## config.mk

```make
export PLATFORM = ihp-sg13g2
export DESIGN_NAME = lsu
export DESIGN_NICKNAME = d
export VERILOG_FILES = /design/src/rtl/lsu_pkg.sv /design/src/rtl/lsu_align.sv /design/src/rtl/lsu.sv
export SDC_FILE = /design/constraint.sdc
export NUM_CORES = 1
export LEC_CHECK = 0
export BUFFER_PORTS_ARGS = -buffer_cell sg13g2_buf_2
export CAP_MARGIN = 0
export CORE_ASPECT_RATIO = 0.8
export CORE_UTILIZATION = 50
export DETAILED_ROUTE_END_ITERATION = 16
export GPL_TIMING_DRIVEN = 0
export PLACE_DENSITY = 0.84
export SETUP_SLACK_MARGIN = 0.02
export SLEW_MARGIN = 15
export SYNTH_ARGS = -nofsm -noshare
export SYNTH_HDL_FRONTEND = slang
export SYNTH_SLANG_ARGS = --single-unit
export TNS_END_PERCENT = 30
```

## constraint.sdc

```tcl
create_clock -name clk -period 2.1 [get_ports clk]
set_clock_uncertainty 0.2 [all_clocks]
set_input_delay 0.21 -clock clk [delete_from_list [all_inputs] [get_ports clk]]
set_output_delay 0.21 -clock clk [all_outputs]
set_load 0.02 [all_outputs]
```

## src/rtl/lsu_pkg.sv

```systemverilog
// Shared types and constants for the load/store unit.
package lsu_pkg;

  localparam logic [6:0] OP_LOAD  = 7'b0000011;
  localparam logic [6:0] OP_STORE = 7'b0100011;

  typedef enum logic [2:0] {
    Funct3B  = 3'b000,
    Funct3H  = 3'b001,
    Funct3W  = 3'b010,
    Funct3Bu = 3'b100,
    Funct3Hu = 3'b101
  } funct3_e;

  typedef enum logic [1:0] {
    SzB,
    SzH,
    SzW
  } size_t;

  typedef enum logic [2:0] {
    StIdle,
    StReq,
    StWait,
    StReq2,
    StWait2,
    StResp
  } lsu_state_t;

  // Byte-enable pattern of an access of the given size at lane 0.
  function automatic logic [3:0] size_mask(size_t sz);
    case (sz)
      SzB:     return 4'b0001;
      SzH:     return 4'b0011;
      SzW:     return 4'b1111;
      default: return 4'b0001;
    endcase
  endfunction

endpackage

```

## src/rtl/lsu_align.sv

```systemverilog
// Lane steering for the LSU: byte enables and store-data placement from the access offset,
// plus read-data extraction and sign/zero extension. Purely combinational.
module lsu_align
  import lsu_pkg::*;
(
  input  size_t       i_size,
  input  logic [1:0]  i_off,
  input  logic        i_unsigned,
  input  logic [31:0] i_wdata,
  input  logic [63:0] i_rdata,    // {second word, first word}
  output logic [7:0]  o_be8,      // [3:0] first word, [7:4] second word
  output logic [31:0] o_wdata,
  output logic [31:0] o_ldata
);

  logic [4:0]  w_shamt;
  logic [63:0] w_wdata64;
  logic [31:0] w_rshift;

  assign w_shamt   = {i_off, 3'b000};
  assign o_be8     = {4'b0000, size_mask(i_size)} << i_off;
  // Rotation puts each byte on its lane for both the first and the spill-over word.
  assign w_wdata64 = {32'h0, i_wdata} << w_shamt;
  assign o_wdata   = w_wdata64[31:0] | w_wdata64[63:32];
  assign w_rshift  = 32'(i_rdata >> w_shamt);

  // Extend the extracted field to 32 bits.
  always_comb begin
    o_ldata = w_rshift;
    unique case (i_size)
      SzB:     o_ldata = i_unsigned ? {24'h0, w_rshift[7:0]}
                                    : {{24{w_rshift[7]}}, w_rshift[7:0]};
      SzH:     o_ldata = i_unsigned ? {16'h0, w_rshift[15:0]}
                                    : {{16{w_rshift[15]}}, w_rshift[15:0]};
      default: o_ldata = w_rshift;
    endcase
  end

endmodule

```

## src/rtl/lsu.sv

```systemverilog
// Load/store unit: decodes a memory instruction, drives a word-addressed req/gnt/rvalid bus
// and returns extended load data. One transaction in flight.
// Optional feature: LSU_MISALIGN_SPLIT_EN splits word-crossing H/W accesses into two beats;
// without it, misaligned H/W accesses complete with an error and no bus traffic.
module lsu
  import lsu_pkg::*;
#(
  parameter int unsigned ADDR_W   = 32,
  parameter logic [31:0] MEM_BASE = 32'h0
) (
  input  logic              clk,
  input  logic              rst_n,
  input  logic              i_req_valid,
  output logic              o_req_ready,
  input  logic [31:0]       i_req_instr,
  input  logic [31:0]       i_req_base,
  input  logic [31:0]       i_req_wdata,
  output logic              o_rsp_valid,
  output logic [31:0]       o_rsp_rdata,
  output logic              o_rsp_err,
  output logic [31:0]       o_rsp_addr,
  output logic              o_bus_req,
  input  logic              i_bus_gnt,
  output logic [ADDR_W-1:0] o_bus_addr,
  output logic              o_bus_we,
  output logic [3:0]        o_bus_be,
  output logic [31:0]       o_bus_wdata,
  input  logic              i_bus_rvalid,
  input  logic [31:0]       i_bus_rdata,
  input  logic              i_bus_err
);

  lsu_state_t        r_state;
  logic              r_req_ready;
  logic              r_rsp_valid;
  logic [31:0]       r_rsp_rdata;
  logic              r_rsp_err;
  logic [31:0]       r_rsp_addr;
  logic              r_bus_req;
  logic [ADDR_W-1:0] r_bus_addr;
  logic              r_bus_we;
  logic [3:0]        r_bus_be;
  logic [31:0]       r_bus_wdata;
  logic [31:0]       r_ea;
  size_t             r_size;
  logic              r_unsigned;
  logic              r_we;
`ifdef LSU_MISALIGN_SPLIT_EN
  logic [3:0]        r_be_hi;
  logic [31:0]       r_rdata1;
`endif

  logic [6:0]  w_opcode;
  logic [2:0]  w_funct3;
  logic [31:0] w_imm_i;
  logic [31:0] w_imm_s;
  logic        w_is_load;
  logic        w_is_store;
  logic [31:0] w_ea;
  size_t       w_size;
  logic        w_f3_ok;
  logic        w_err;
  logic        w_sel_new;
  size_t       w_al_size;
  logic [1:0]  w_al_off;
  logic [63:0] w_al_rdata;
  logic [7:0]  w_be8;
  logic [31:0] w_wdata;
  logic [31:0] w_ldata;
  logic        w_unused;

  assign w_opcode   = i_req_instr[6:0];
  assign w_funct3   = i_req_instr[14:12];
  assign w_imm_i    = {{20{i_req_instr[31]}}, i_req_instr[31:20]};
  assign w_imm_s    = {{20{i_req_instr[31]}}, i_req_instr[31:25], i_req_instr[11:7]};
  assign w_is_load  = (w_opcode == OP_LOAD);
  assign w_is_store = (w_opcode == OP_STORE);
  assign w_ea       = i_req_base + (w_is_store ? w_imm_s : w_imm_i);

  // Decode access size and legality of funct3 for the presented opcode.
  always_comb begin
    w_size  = SzB;
    w_f3_ok = 1'b0;
    case (w_funct3)
      Funct3B:  begin w_size = SzB; w_f3_ok = 1'b1;      end
      Funct3H:  begin w_size = SzH; w_f3_ok = 1'b1;      end
      Funct3W:  begin w_size = SzW; w_f3_ok = 1'b1;      end
      Funct3Bu: begin w_size = SzB; w_f3_ok = w_is_load; end
      Funct3Hu: begin w_size = SzH; w_f3_ok = w_is_load; end
      default:  begin w_size = SzB; w_f3_ok = 1'b0;      end
    endcase
  end

`ifdef LSU_MISALIGN_SPLIT_EN
  assign w_err    = !(w_is_load || w_is_store) || !w_f3_ok;
  assign w_unused = ^i_req_instr[19:15];
`else
  logic w_misalign;
  assign w_misalign = ((w_size == SzH) && w_ea[0]) || ((w_size == SzW) && (w_ea[1:0] != 2'b00));
  assign w_err      = !(w_is_load || w_is_store) || !w_f3_ok || w_misalign;
  assign w_unused   = ^{i_req_instr[19:15], w_be8[7:4]};
`endif

  // The aligner sees the incoming request while idle and the latched access otherwise.
  assign w_sel_new = (r_state == StIdle);
  assign w_al_size = w_sel_new ? w_size : r_size;
  assign w_al_off  = w_sel_new ? w_ea[1:0] : r_ea[1:0];
`ifdef LSU_MISALIGN_SPLIT_EN
  assign w_al_rdata = (r_state == StWait2) ? {i_bus_rdata, r_rdata1} : {32'h0, i_bus_rdata};
`else
  assign w_al_rdata = {32'h0, i_bus_rdata};
`endif

  lsu_align u_align (
    .i_size     (w_al_size),
    .i_off      (w_al_off),
    .i_unsigned (r_unsigned),
    .i_wdata    (i_req_wdata),
    .i_rdata    (w_al_rdata),
    .o_be8      (w_be8),
    .o_wdata    (w_wdata),
    .o_ldata    (w_ldata)
  );

  // Transaction FSM with registered bus and response outputs.
  always_ff @(posedge clk or negedge rst_n) begin
    if (!rst_n) begin
      r_state     <= StIdle;
      r_req_ready <= 1'b1;
      r_rsp_valid <= 1'b0;
      r_rsp_rdata <= 32'h0;
      r_rsp_err   <= 1'b0;
      r_rsp_addr  <= 32'h0;
      r_bus_req   <= 1'b0;
      r_bus_addr  <= '0;
      r_bus_we    <= 1'b0;
      r_bus_be    <= 4'h0;
      r_bus_wdata <= 32'h0;
      r_ea        <= 32'h0;
      r_size      <= SzB;
      r_unsigned  <= 1'b0;
      r_we        <= 1'b0;
`ifdef LSU_MISALIGN_SPLIT_EN
      r_be_hi     <= 4'h0;
      r_rdata1    <= 32'h0;
`endif
    end else begin
      r_rsp_valid <= 1'b0;
      unique case (r_state)
        StIdle: begin
          if (i_req_valid) begin
            r_req_ready <= 1'b0;
            r_ea        <= w_ea;
            r_size      <= w_size;
            r_unsigned  <= w_funct3[2];
            r_we        <= w_is_store;
            if (w_err) begin
              r_state     <= StResp;
              r_rsp_valid <= 1'b1;
              r_rsp_err   <= 1'b1;
              r_rsp_rdata <= 32'h0;
              r_rsp_addr  <= w_ea + MEM_BASE;
            end else begin
              r_state     <= StReq;
              r_bus_req   <= 1'b1;
              r_bus_addr  <= {w_ea[ADDR_W-1:2], 2'b00};
              r_bus_we    <= w_is_store;
              r_bus_be    <= w_be8[3:0];
              r_bus_wdata <= w_is_store ? w_wdata : 32'h0;
`ifdef LSU_MISALIGN_SPLIT_EN
              r_be_hi     <= w_be8[7:4];
`endif
            end
          end
        end
        StReq: begin
          if (i_bus_gnt) begin
            r_bus_req <= 1'b0;
            r_state   <= StWait;
          end
        end
        StWait: begin
          if (i_bus_rvalid) begin
            if (i_bus_err) begin
              r_state     <= StResp;
              r_rsp_valid <= 1'b1;
              r_rsp_err   <= 1'b1;
              r_rsp_rdata <= 32'h0;
              r_rsp_addr  <= r_ea + MEM_BASE;
`ifdef LSU_MISALIGN_SPLIT_EN
            end else if (r_be_hi != 4'h0) begin
              r_rdata1   <= i_bus_rdata;
              r_bus_req  <= 1'b1;
              r_bus_addr <= r_bus_addr + ADDR_W'(4);
              r_bus_be   <= r_be_hi;
              r_state    <= StReq2;
`endif
            end else begin
              r_state     <= StResp;
              r_rsp_valid <= 1'b1;
              r_rsp_err   <= 1'b0;
              r_rsp_rdata <= r_we ? 32'h0 : w_ldata;
              r_rsp_addr  <= r_ea + MEM_BASE;
            end
          end
        end
`ifdef LSU_MISALIGN_SPLIT_EN
        StReq2: begin
          if (i_bus_gnt) begin
            r_bus_req <= 1'b0;
            r_state   <= StWait2;
          end
        end
        StWait2: begin
          if (i_bus_rvalid) begin
            r_state     <= StResp;
            r_rsp_valid <= 1'b1;
            r_rsp_err   <= i_bus_err;
            r_rsp_rdata <= (i_bus_err || r_we) ? 32'h0 : w_ldata;
            r_rsp_addr  <= r_ea + MEM_BASE;
          end
        end
`endif
        StResp: begin
          r_state     <= StIdle;
          r_req_ready <= 1'b1;
        end
        default: begin
          r_state     <= StIdle;
          r_req_ready <= 1'b1;
          r_bus_req   <= 1'b0;
        end
      endcase
    end
  end

  assign o_req_ready = r_req_ready;
  assign o_rsp_valid = r_rsp_valid;
  assign o_rsp_rdata = r_rsp_rdata;
  assign o_rsp_err   = r_rsp_err;
  assign o_rsp_addr  = r_rsp_addr;
  assign o_bus_req   = r_bus_req;
  assign o_bus_addr  = r_bus_addr;
  assign o_bus_we    = r_bus_we;
  assign o_bus_be    = r_bus_be;
  assign o_bus_wdata = r_bus_wdata;

endmodule

```

==> metrics, run 1 <==
Synth area leaders=dfrbpq_1 (43%), mux2_1 (10%), nand2_1 (6.6%); syn_area_per_cell=15.4 sq um; drt wl/cell=38.4 microns; WP data required=2160 ps; vias in the first global route=12200; Clock Sinks=174; sequential share of the synthesized area=0.435; Cells after DPL=1621; max_slew headroom=0.793; Final Worst Setup Slack=-250 ps; leakage=907 nW; GP Congestion=0.588; post-synth top area share=0.435; GRT Overall Usage=0.150; routed wire length=70.8 mm; pwr/cell area=627 nW/um^2; DPL Wire Length=48.3 mm; Area Growth Syn to Fin=45.9%; Cell variety after synth=39; Metal2 GRT Util=0.336; type of the worst min-delay path=input port to register; crit path DAT=2410 ps; number of buffers added on ports=236; Finished Layout Cells=1844; DRT iter0 DRCs=1256; FILL cells=1554; total gr overflow=0; worst skew pair latency=370 ps; TAP cells=0; max-fanout violation count=1; crit path to=o_rsp_rdata[9]$_DFFE_PN0P_; H-tree Lvls=5; #FFs+latches synth=174; Final Hold Viols=0; crit path kind=register to register; share of layout cells above drive strength 1=0.281; I/O pin count=271; Metal3 Track Usage GR=0.251; Ys Warns=1; # diodes=0; minimum clock period=2350 ps; critical path peak fanout=8; # setup viols final=109; main flop type after synthesis=dfrbpq_1; GRT Max-Usage Layer=Metal2; initial antenna violation count=0; Tightest Pin Transition=519 ps; failing checks=fanout limit, setup timing; Max Fclk=425 MHz; most common cell in the netlist=nand2_1; Reg2Reg Launch Point=r_state[2]$_DFFE_PN0P_; Die ar.=54400 sq um; CP Capture Type=register; R2R Path End=o_rsp_rdata[9]$_DFFE_PN0P_; Pins Over Slew Limit=0; maximum VDD drop=12.1 mV; Final nets=1966; drt pass-1 iters=5; Initial Util=0.511; Die H=212 microns; vias per inst=7.09; Worst Reg-to-Reg Cells=12; part of the cycle the worst path needs=1.12; post-place setup slack=-1270 ps; clk root buf=buf_8; number of antenna-violating nets in the routed design=0; CP startpoint=r_state[2]$_DFFE_PN0P_; clock tree buffer depth=3; cells after synthesis=1274; status=finished, violations left; TNS Setup=-7730 ps; setup slack, reg-to-reg=-250 ps; global-route wire length before repair=93.1 mm; Post-Syn Area=19600 sq um; Die X=256 microns; crit start category=register; TritonCTS clock tree=built; Worst-path clk slew=30 ps; GR Util Metal4=0.0133; pin count of the biggest net entering global routing=17; largest area contributor in the netlist=dfrbpq_1; unrepaired setup endpoints after global routing=true; Max-Cap Viols=0; Vias=13100; core footprint=38400 sq um; Synth top cells by count=nand2_1 (178), dfrbpq_1 (174), o21ai_1 (132); number of buffers created by CTS=49; DRC Markers=0; row cnt=46
==> registers in the layout (all words and copies together) (netlist names), 2 cells and up <==
register / count
o_bus_wdata: 32
o_bus_be: 4
r_size: 2
o_rsp_addr: 32
o_rsp_rdata: 32
o_bus_addr: 30
r_ea: 32
r_state: 3
==> report_power, final <==
part / switching, mW / internal (mW)
Sequential: 0.349 / 5.67
Combinational: 4.11 / 4.32
Clock: 1.20 / 2.28
==> critical path, cell delays in order, from the launching register on <==
cell	delay, ps
dfrbpq_1	170
buf_1	140
nor3_1	170
buf_1	130
buf_2	150
mux2_1	300
nand2b_1	160
buf_1	120
buf_2	140
nor2_1	120
nand2_2	170
a21oi_1	160
a21o_1	100
==> how the worst min path moves through the flow <==
stage / depth (start not counted) / end / slack, ps / start
after floorplan: 2 / r_ea[19]$_DFFE_PN0P_ / 60 / r_ea[19]$_DFFE_PN0P_
after global placement: 2 / o_bus_addr[27]$_DFFE_PN0P_ / 70 / o_bus_addr[27]$_DFFE_PN0P_
after detailed placement: 2 / o_bus_wdata[19]$_DFFE_PN0P_ / 80 / o_bus_wdata[19]$_DFFE_PN0P_
after CTS: 4 / o_bus_wdata[1]$_DFFE_PN0P_ / 3 / i_req_wdata[25]
after global routing: 4 / o_bus_wdata[1]$_DFFE_PN0P_ / -1 / i_req_wdata[25]
final: 4 / o_bus_wdata[1]$_DFFE_PN0P_ / 20 / i_req_wdata[25]
==> cell families (layout without fill, tap and decap cells) <==
family          Yosys count  count (layout)  share of synthesized area
buf+inv                 163             732                     0.0632
xor+xnor                 41              41                     0.0304
other cells               1               2                   0.000370
simple gates            490             490                      0.219
mux                     111             111                      0.104
flops                   174             174                      0.435
compound gates          294             294                      0.148
==> what timing repair did <==
item	in CTS	in global routing
hold endpoints to repair	69	1
pin swaps	28	93
setup buffers	23	76
resized for setup	140	204
hold buffers	65	1
setup endpoints to repair	147	152
==> stage by stage <==
step	hold slack (ps)	utilization	total power, mW	cell area [sq um]
2_1_floorplan	62.6	-	9.27	19700
3_3_place_gp	71.0	0.568	10.8	21800
3_5_place_dp	75.4	0.589	11.3	22600
4_1_cts	2.56	0.680	15.6	26100
5_1_grt	-1.36	0.745	18.4	28600
6_report	21.7	0.745	17.9	28600
==> final cells by class <==
| type | instances | area (sq um) | area share |
|---|---|---|---|
| plain buffers | 115 | 1770 | 0.0620 |
| clock buffers | 49 | 1500 | 0.0526 |
| clock inverters | 14 | 76.2 | 0.00266 |
| inverters | 43 | 240 | 0.00837 |
| multi-input cells | 936 | 10200 | 0.356 |
| flip-flops and latches | 174 | 8520 | 0.298 |
| tie cells | 2 | 14.5 | 0.000507 |
| repair buffers | 511 | 6280 | 0.220 |
==> metal layers <==
metal | vias to the layer above | wire (microns) | share of wire
Metal5 | - | 875 | 0.012
Metal4 | 53 | 7040 | 0.099
Metal3 | 1021 | 31000 | 0.44
Metal2 | 6297 | 31800 | 0.45
Metal1 | 5698 | - | -
==> layout by cell type (no fill, tap or decap), types with 56 or more instances in the layout <==
cell,count
and2_1,63
buf_1,185
buf_2,272
buf_8,85
dfrbpq_1,174
dlygate4sd3_1,66
inv_1,56
mux2_1,101
nand2_1,147
o21ai_1,132
(Power assumes the default switching activity.)
==> run 2, diff against run 1 <==
Settings changed: CTS_CLUSTER_DIAMETER set to 200, HOLD_SLACK_MARGIN set to 0.02, SETUP_SLACK_MARGIN 0.02 to not set.
==> metrics, run 2 (synthesized netlist as in run 1, its figures left out) <==
status=finished, violations left; failing checks=fanout limit, setup timing; global-route wire length before repair=91.8 mm; Max-Cap Viols=0; H-tree Lvls=5; TAP cells=0; maximum VDD drop=17.3 mV; most frequent cells in the layout=buf_2 (270), dfrbpq_1 (174), nand2_1 (170), buf_1 (155), o21ai_1 (132); clock tree buffer depth=3; drt wl/cell=35.6 microns; Net Switching=5.22 mW; I/O pin count=271; TNS Setup=-4110 ps; GRT Overall Usage=0.149; pin count of the biggest net entering global routing=17; unrepaired setup endpoints after global routing=true; drt pass-1 iters=5; Metal3 Track Usage GR=0.255; Die ar.=54400 sq um; vias per inst=6.77; R2R Path End=o_rsp_rdata[15]$_DFFE_PN0P_; TritonCTS clock tree=built; # setup viols final=79; Switching Fraction=0.311; max-fanout violation count=1; setup slack, reg-to-reg=-20 ps; post-place setup slack=-1340 ps; DPL Wire Length=48.0 mm; FILL cells=1683; GR Util Metal4=0.0103; Crit path top cell by count=buf_8; Hold WS=48.6 ps; Metal2 GRT Util=0.335; Die H=212 microns; commonest non-fill, non-tap cell in the layout=buf_2; slowest CP cell=or4_1; Hold Crit Depth=5; WHS Endpoint=o_rsp_rdata[1]$_DFFE_PN0P_; row cnt=46; Worst Reg-to-Reg Cells=14; Final nets=1939; DRT iter0 DRCs=1107; Tightest Pin Transition=588 ps; Reg2Reg Launch Point=r_state[2]$_DFFE_PN0P_; Cells after DPL=1617; Final Hold Viols=0; Area Growth Syn to Fin=40.3%; minimum clock period=2300 ps; GRT Max-Usage Layer=Metal2; crit start category=input port; CP Capture Type=register; clk root buf=buf_8; critical path peak fanout=6; DRC Markers=0; leakage=939 nW; # diodes=0; type of the worst min-delay path=input port to register; Worst-path clk slew=30 ps; Max Fclk=434 MHz; Die X=256 microns; crit path DAT=2350 ps; max incr delay on CP=250 ps; Clock Sinks=174; GP Congestion=0.590; Comb pwr share=0.438; total gr overflow=0; number of antenna-violating nets in the routed design=0; part of the cycle the worst path needs=1.10; Initial Util=0.511; crit path kind=input port to register; Pins Over Slew Limit=0; Final Worst Setup Slack=-203 ps; core footprint=38400 sq um; vias in the first global route=12100; CP Cell Sequence=buf_8 > and2_2 > nand4_1 > buf_4 > buf_8 > mux2_2 > a221oi_1 > or4_1 > buf_8 > a21o_1 > a221oi_1 > buf_2 > mux2_1 > xnor2_1 > o21ai_1; Hold Startpoint=i_bus_rdata[1]; Finished Layout Cells=1817; max_slew headroom=0.765; worst skew pair latency=380 ps; number of buffers created by CTS=49; clock share of power=0.206; number of buffers added on ports=236; internal power=11.6 mW; initial antenna violation count=0; Seq pwr share=0.356; WP data required=2140 ps; pwr/cell area=610 nW/um^2; routed wire length=64.8 mm; Final Util=0.717; share of layout cells above drive strength 1=0.259; Vias=12300
run 2: changes by cell type in the layout (fill, tap and decap cells not counted), moves of 6 or more:
cell / previous run / this run
a21oi_1: 49 / 59
a21oi_2: 32 / 22
buf_1: 185 / 155
buf_16: 55 / 24
buf_4: 12 / 18
buf_8: 85 / 101
dlygate4sd3_1: 66 / 80
nand2_1: 147 / 170
nand2_2: 32 / 9
run 2: metal layers:
layer	routed length, microns	vias up
Metal1	-	5651
Metal2	29400	5802
Metal3	29900	812
Metal4	5040	30
Metal5	427	-
run 2: power groups by stage:
stage,Clock (mW),Sequential (mW),Combinational [mW]
4_1_cts,3.44,5.94,6.35
5_1_grt,3.59,6.02,7.65
6_report,3.45,5.97,7.35
3_5_place_dp,0,5.98,5.29
3_3_place_gp,0,5.97,4.79
2_1_floorplan,0,6.18,3.09
run 2: metrics by stage:
stage	area, sq um	power (mW)
after floorplan	19700	9.27
after global placement	21800	10.8
after detailed placement	22600	11.3
after CTS	26400	15.7
after global routing	27500	17.3
final	27500	16.8
run 2: final cells by class:
type | instances | area [sq um] | area share
plain buffers | 114 | 1440 | 0.0524
clock buffers | 49 | 1500 | 0.0547
clock inverters | 14 | 76.2 | 0.00277
inverters | 43 | 236 | 0.00857
multi-input cells | 936 | 10000 | 0.365
flip-flops and latches | 174 | 8520 | 0.310
tie cells | 2 | 14.5 | 0.000528
repair buffers | 485 | 5670 | 0.206
run 2: critical path, delay by kind of cell:
kind	cells	cell delay [ps]
AO/OA/AOI/OAI	4	560
XOR/XNOR	1	230
buffers and inverters	5	520
multiplexers	2	350
AND/OR/NAND/NOR	3	490
run 2: worst max path at each step:
stage,from,end,slack (ps)
detailed placement,i_req_instr[6],o_bus_wdata[29]$_DFFE_PN0P_,-1340
CTS,i_req_instr[0],r_ea[23]$_DFFE_PN0P_,-50
global route,i_req_instr[1],o_bus_addr[23]$_DFFE_PN0P_,-260
floorplan,i_req_instr[0],o_rsp_addr[21]$_DFFE_PN0P_,-110
global placement,rst_n,o_bus_addr[28]$_DFFE_PN0P_,-720
finish,i_req_instr[1],r_ea[23]$_DFFE_PN0P_,-200
run 2: repair_timing:
item / CTS / global route
endpoints found under the hold margin: 89 / 0
setup endpoints to repair: 145 / 145
pin swaps: 21 / 63
gates resized for setup: 157 / 116
hold buffers: 80 / 0
setup buffers: 21 / 42
==> run 3, diff against run 2 <==
Settings changed: CORE_UTILIZATION 50 to 60, PLACE_DENSITY 0.84 to 0.94, REMOVE_ABC_BUFFERS set to 1.
Clock period 2.1 ns to 3 ns, I/O delays scaled along.
==> metrics, run 3 (synthesized netlist as in run 1, its figures left out) <==
Final nets=1775; GP Congestion=0.580; vias in the first global route=11100; CP Capture Type=register; max incr delay on CP=230 ps; status=finished, violations left; CP Cell Sequence=buf_2 > and2_2 > nand4_1 > buf_1 > mux2_1 > xor2_1 > buf_2 > buf_1 > a21oi_2 > buf_2 > buf_1 > buf_2 > nand2_1 > mux2_1 > o21ai_1 > o21ai_1 > buf_1 > buf_1 > nand2_1; Switching Fraction=0.307; Net Switching=3.10 mW; Metal4 Wirelength=5.22 mm; crit start category=input port; number of buffers added on ports=263; number of antenna-violating nets in the routed design=0; Vias=11700; worst path bufs/invs=9; worst skew pair latency=380 ps; max-fanout violation count=1; routed wire length=55.6 mm; TAP cells=0; drt wl/cell=33.6 microns; DRC Markers=0; crit path kind=input port to register; TritonCTS clock tree=built; crit path DAT=2980 ps; pin count of the biggest net entering global routing=17; minimum clock period=2930 ps; Hold WS=37.9 ps; vias per inst=7.10; Area Growth Syn to Fin=22.5%; I/O pin count=271; core footprint=32000 sq um; H-tree Lvls=5; Die ar.=46600 sq um; family with the most delay on the worst path=buffers and inverters; unrepaired setup endpoints after global routing=true; type of the worst min-delay path=input port to register; total gr overflow=0; Final Hold Viols=0; # diodes=0; row cnt=42; Max-Cap Viols=0; Worst-path clk slew=30 ps; Crit path top cell by count=buf_1; Seq pwr share=0.415; Die H=197 microns; failing checks=fanout limit; clock tree buffer depth=3; Max Fclk=341 MHz; maximum VDD drop=9.68 mV; slowest CP cell=buf_1; WL Metal2=26.8 mm; Die X=237 microns; internal power=6.99 mW; critical path peak fanout=8; initial antenna violation count=0; # setup viols final=0; Tightest Pin Transition=835 ps; Final Util=0.750; DRT iter0 DRCs=1124; WP data required=3050 ps; clock share of power=0.237; total power=10.1 mW; max_slew headroom=0.667; Initial Util=0.613; DPL Wire Length=42.0 mm; clk root buf=buf_8; leakage=690 nW; share of layout cells above drive strength 1=0.200; Comb pwr share=0.348; commonest non-fill, non-tap cell in the layout=buf_2; global-route wire length before repair=82.8 mm; Pins Over Slew Limit=0; pwr/cell area=420 nW/um^2; drt pass-1 iters=5; Clock Sinks=174; GRT Overall Usage=0.152; Metal3 wire len=23.3 mm; most frequent cells in the layout=buf_2 (268), nand2_1 (178), dfrbpq_1 (174), buf_1 (147), o21ai_1 (132); part of the cycle the worst path needs=0.976; number of buffers created by CTS=49
## run 3: metal layers
layer / track usage / part of all wire
Metal2: 0.375 / 0.48
Metal3: 0.234 / 0.42
Metal4: 0.0135 / 0.094
Metal5: 0 / 0.0032
## run 3: power groups by stage
| stage | Clock (mW) | Combinational [mW] | Sequential, mW |
|---|---|---|---|
| after detailed placement | 0 | 3.32 | 4.20 |
| final | 2.40 | 3.51 | 4.19 |
| after global routing | 2.50 | 3.74 | 4.22 |
| after CTS | 2.38 | 3.41 | 4.18 |
| after floorplan | 0 | 1.97 | 4.34 |
| after global placement | 0 | 3.06 | 4.19 |
## run 3: worst paths after layout
kind	from	end	slack [ps]	cells after the start
setup / recovery	i_req_instr[0]	o_rsp_rdata[27]$_DFFE_PN0P_	70	19
min in group asynchronous	rst_n	o_rsp_addr[21]$_DFFE_PN0P_	390	3
hold / removal	i_bus_rvalid	o_rsp_rdata[12]$_DFFE_PN0P_	40	4
max in group asynchronous	rst_n	o_bus_be[3]$_DFFE_PN0P_	1450	6
setup reg to reg	r_state[1]$_DFFE_PN0P_	o_rsp_addr[22]$_DFFE_PN0P_	120	14
hold reg to reg	o_bus_wdata[3]$_DFFE_PN0P_	o_bus_wdata[3]$_DFFE_PN0P_	80	2
## run 3: final cells by class
| class | instances | area (sq um) |
|---|---|---|
| Sequential cell | 174 | 8520 |
| Timing Repair Buffer | 435 | 3820 |
| Multi-Input combinational cell | 936 | 9840 |
| Fill cell | 1345 | 7990 |
| Tie cell | 2 | 14.5 |
| Clock inverter | 14 | 76.2 |
| Clock buffer | 49 | 1500 |
| Inverter | 43 | 236 |
## run 3: timing repair
action	4_1_cts	5_1_grt
hold buffers	20	0
endpoints found under the setup margin	8	26
pin swaps	0	3
hold endpoints to repair	26	0
setup buffers	0	3
gates resized for setup	1	4
## run 3: worst reg2reg max path, delay by kind of cell, from the launching register on
family | cells | stage delay (ps)
buffers and inverters | 8 | 1510
AND/OR/NAND/NOR | 5 | 710
flip-flops | 1 | 210
AO/OA/AOI/OAI | 1 | 120
## run 3: stage by stage
stage | worst slack (ps) | setup TNS (ps) | std cells | instance area, sq um
floorplan | -658 | -21090 | 1155 | 18600
global placement | -2150 | -160810 | 1418 | 21000
detailed placement | -448 | -10900 | 1567 | 22100
CTS | 18.2 | 0 | 1650 | 24000
global route | -31.9 | -110 | 1653 | 24000
finish | 71.0 | 0 | 1653 | 24000
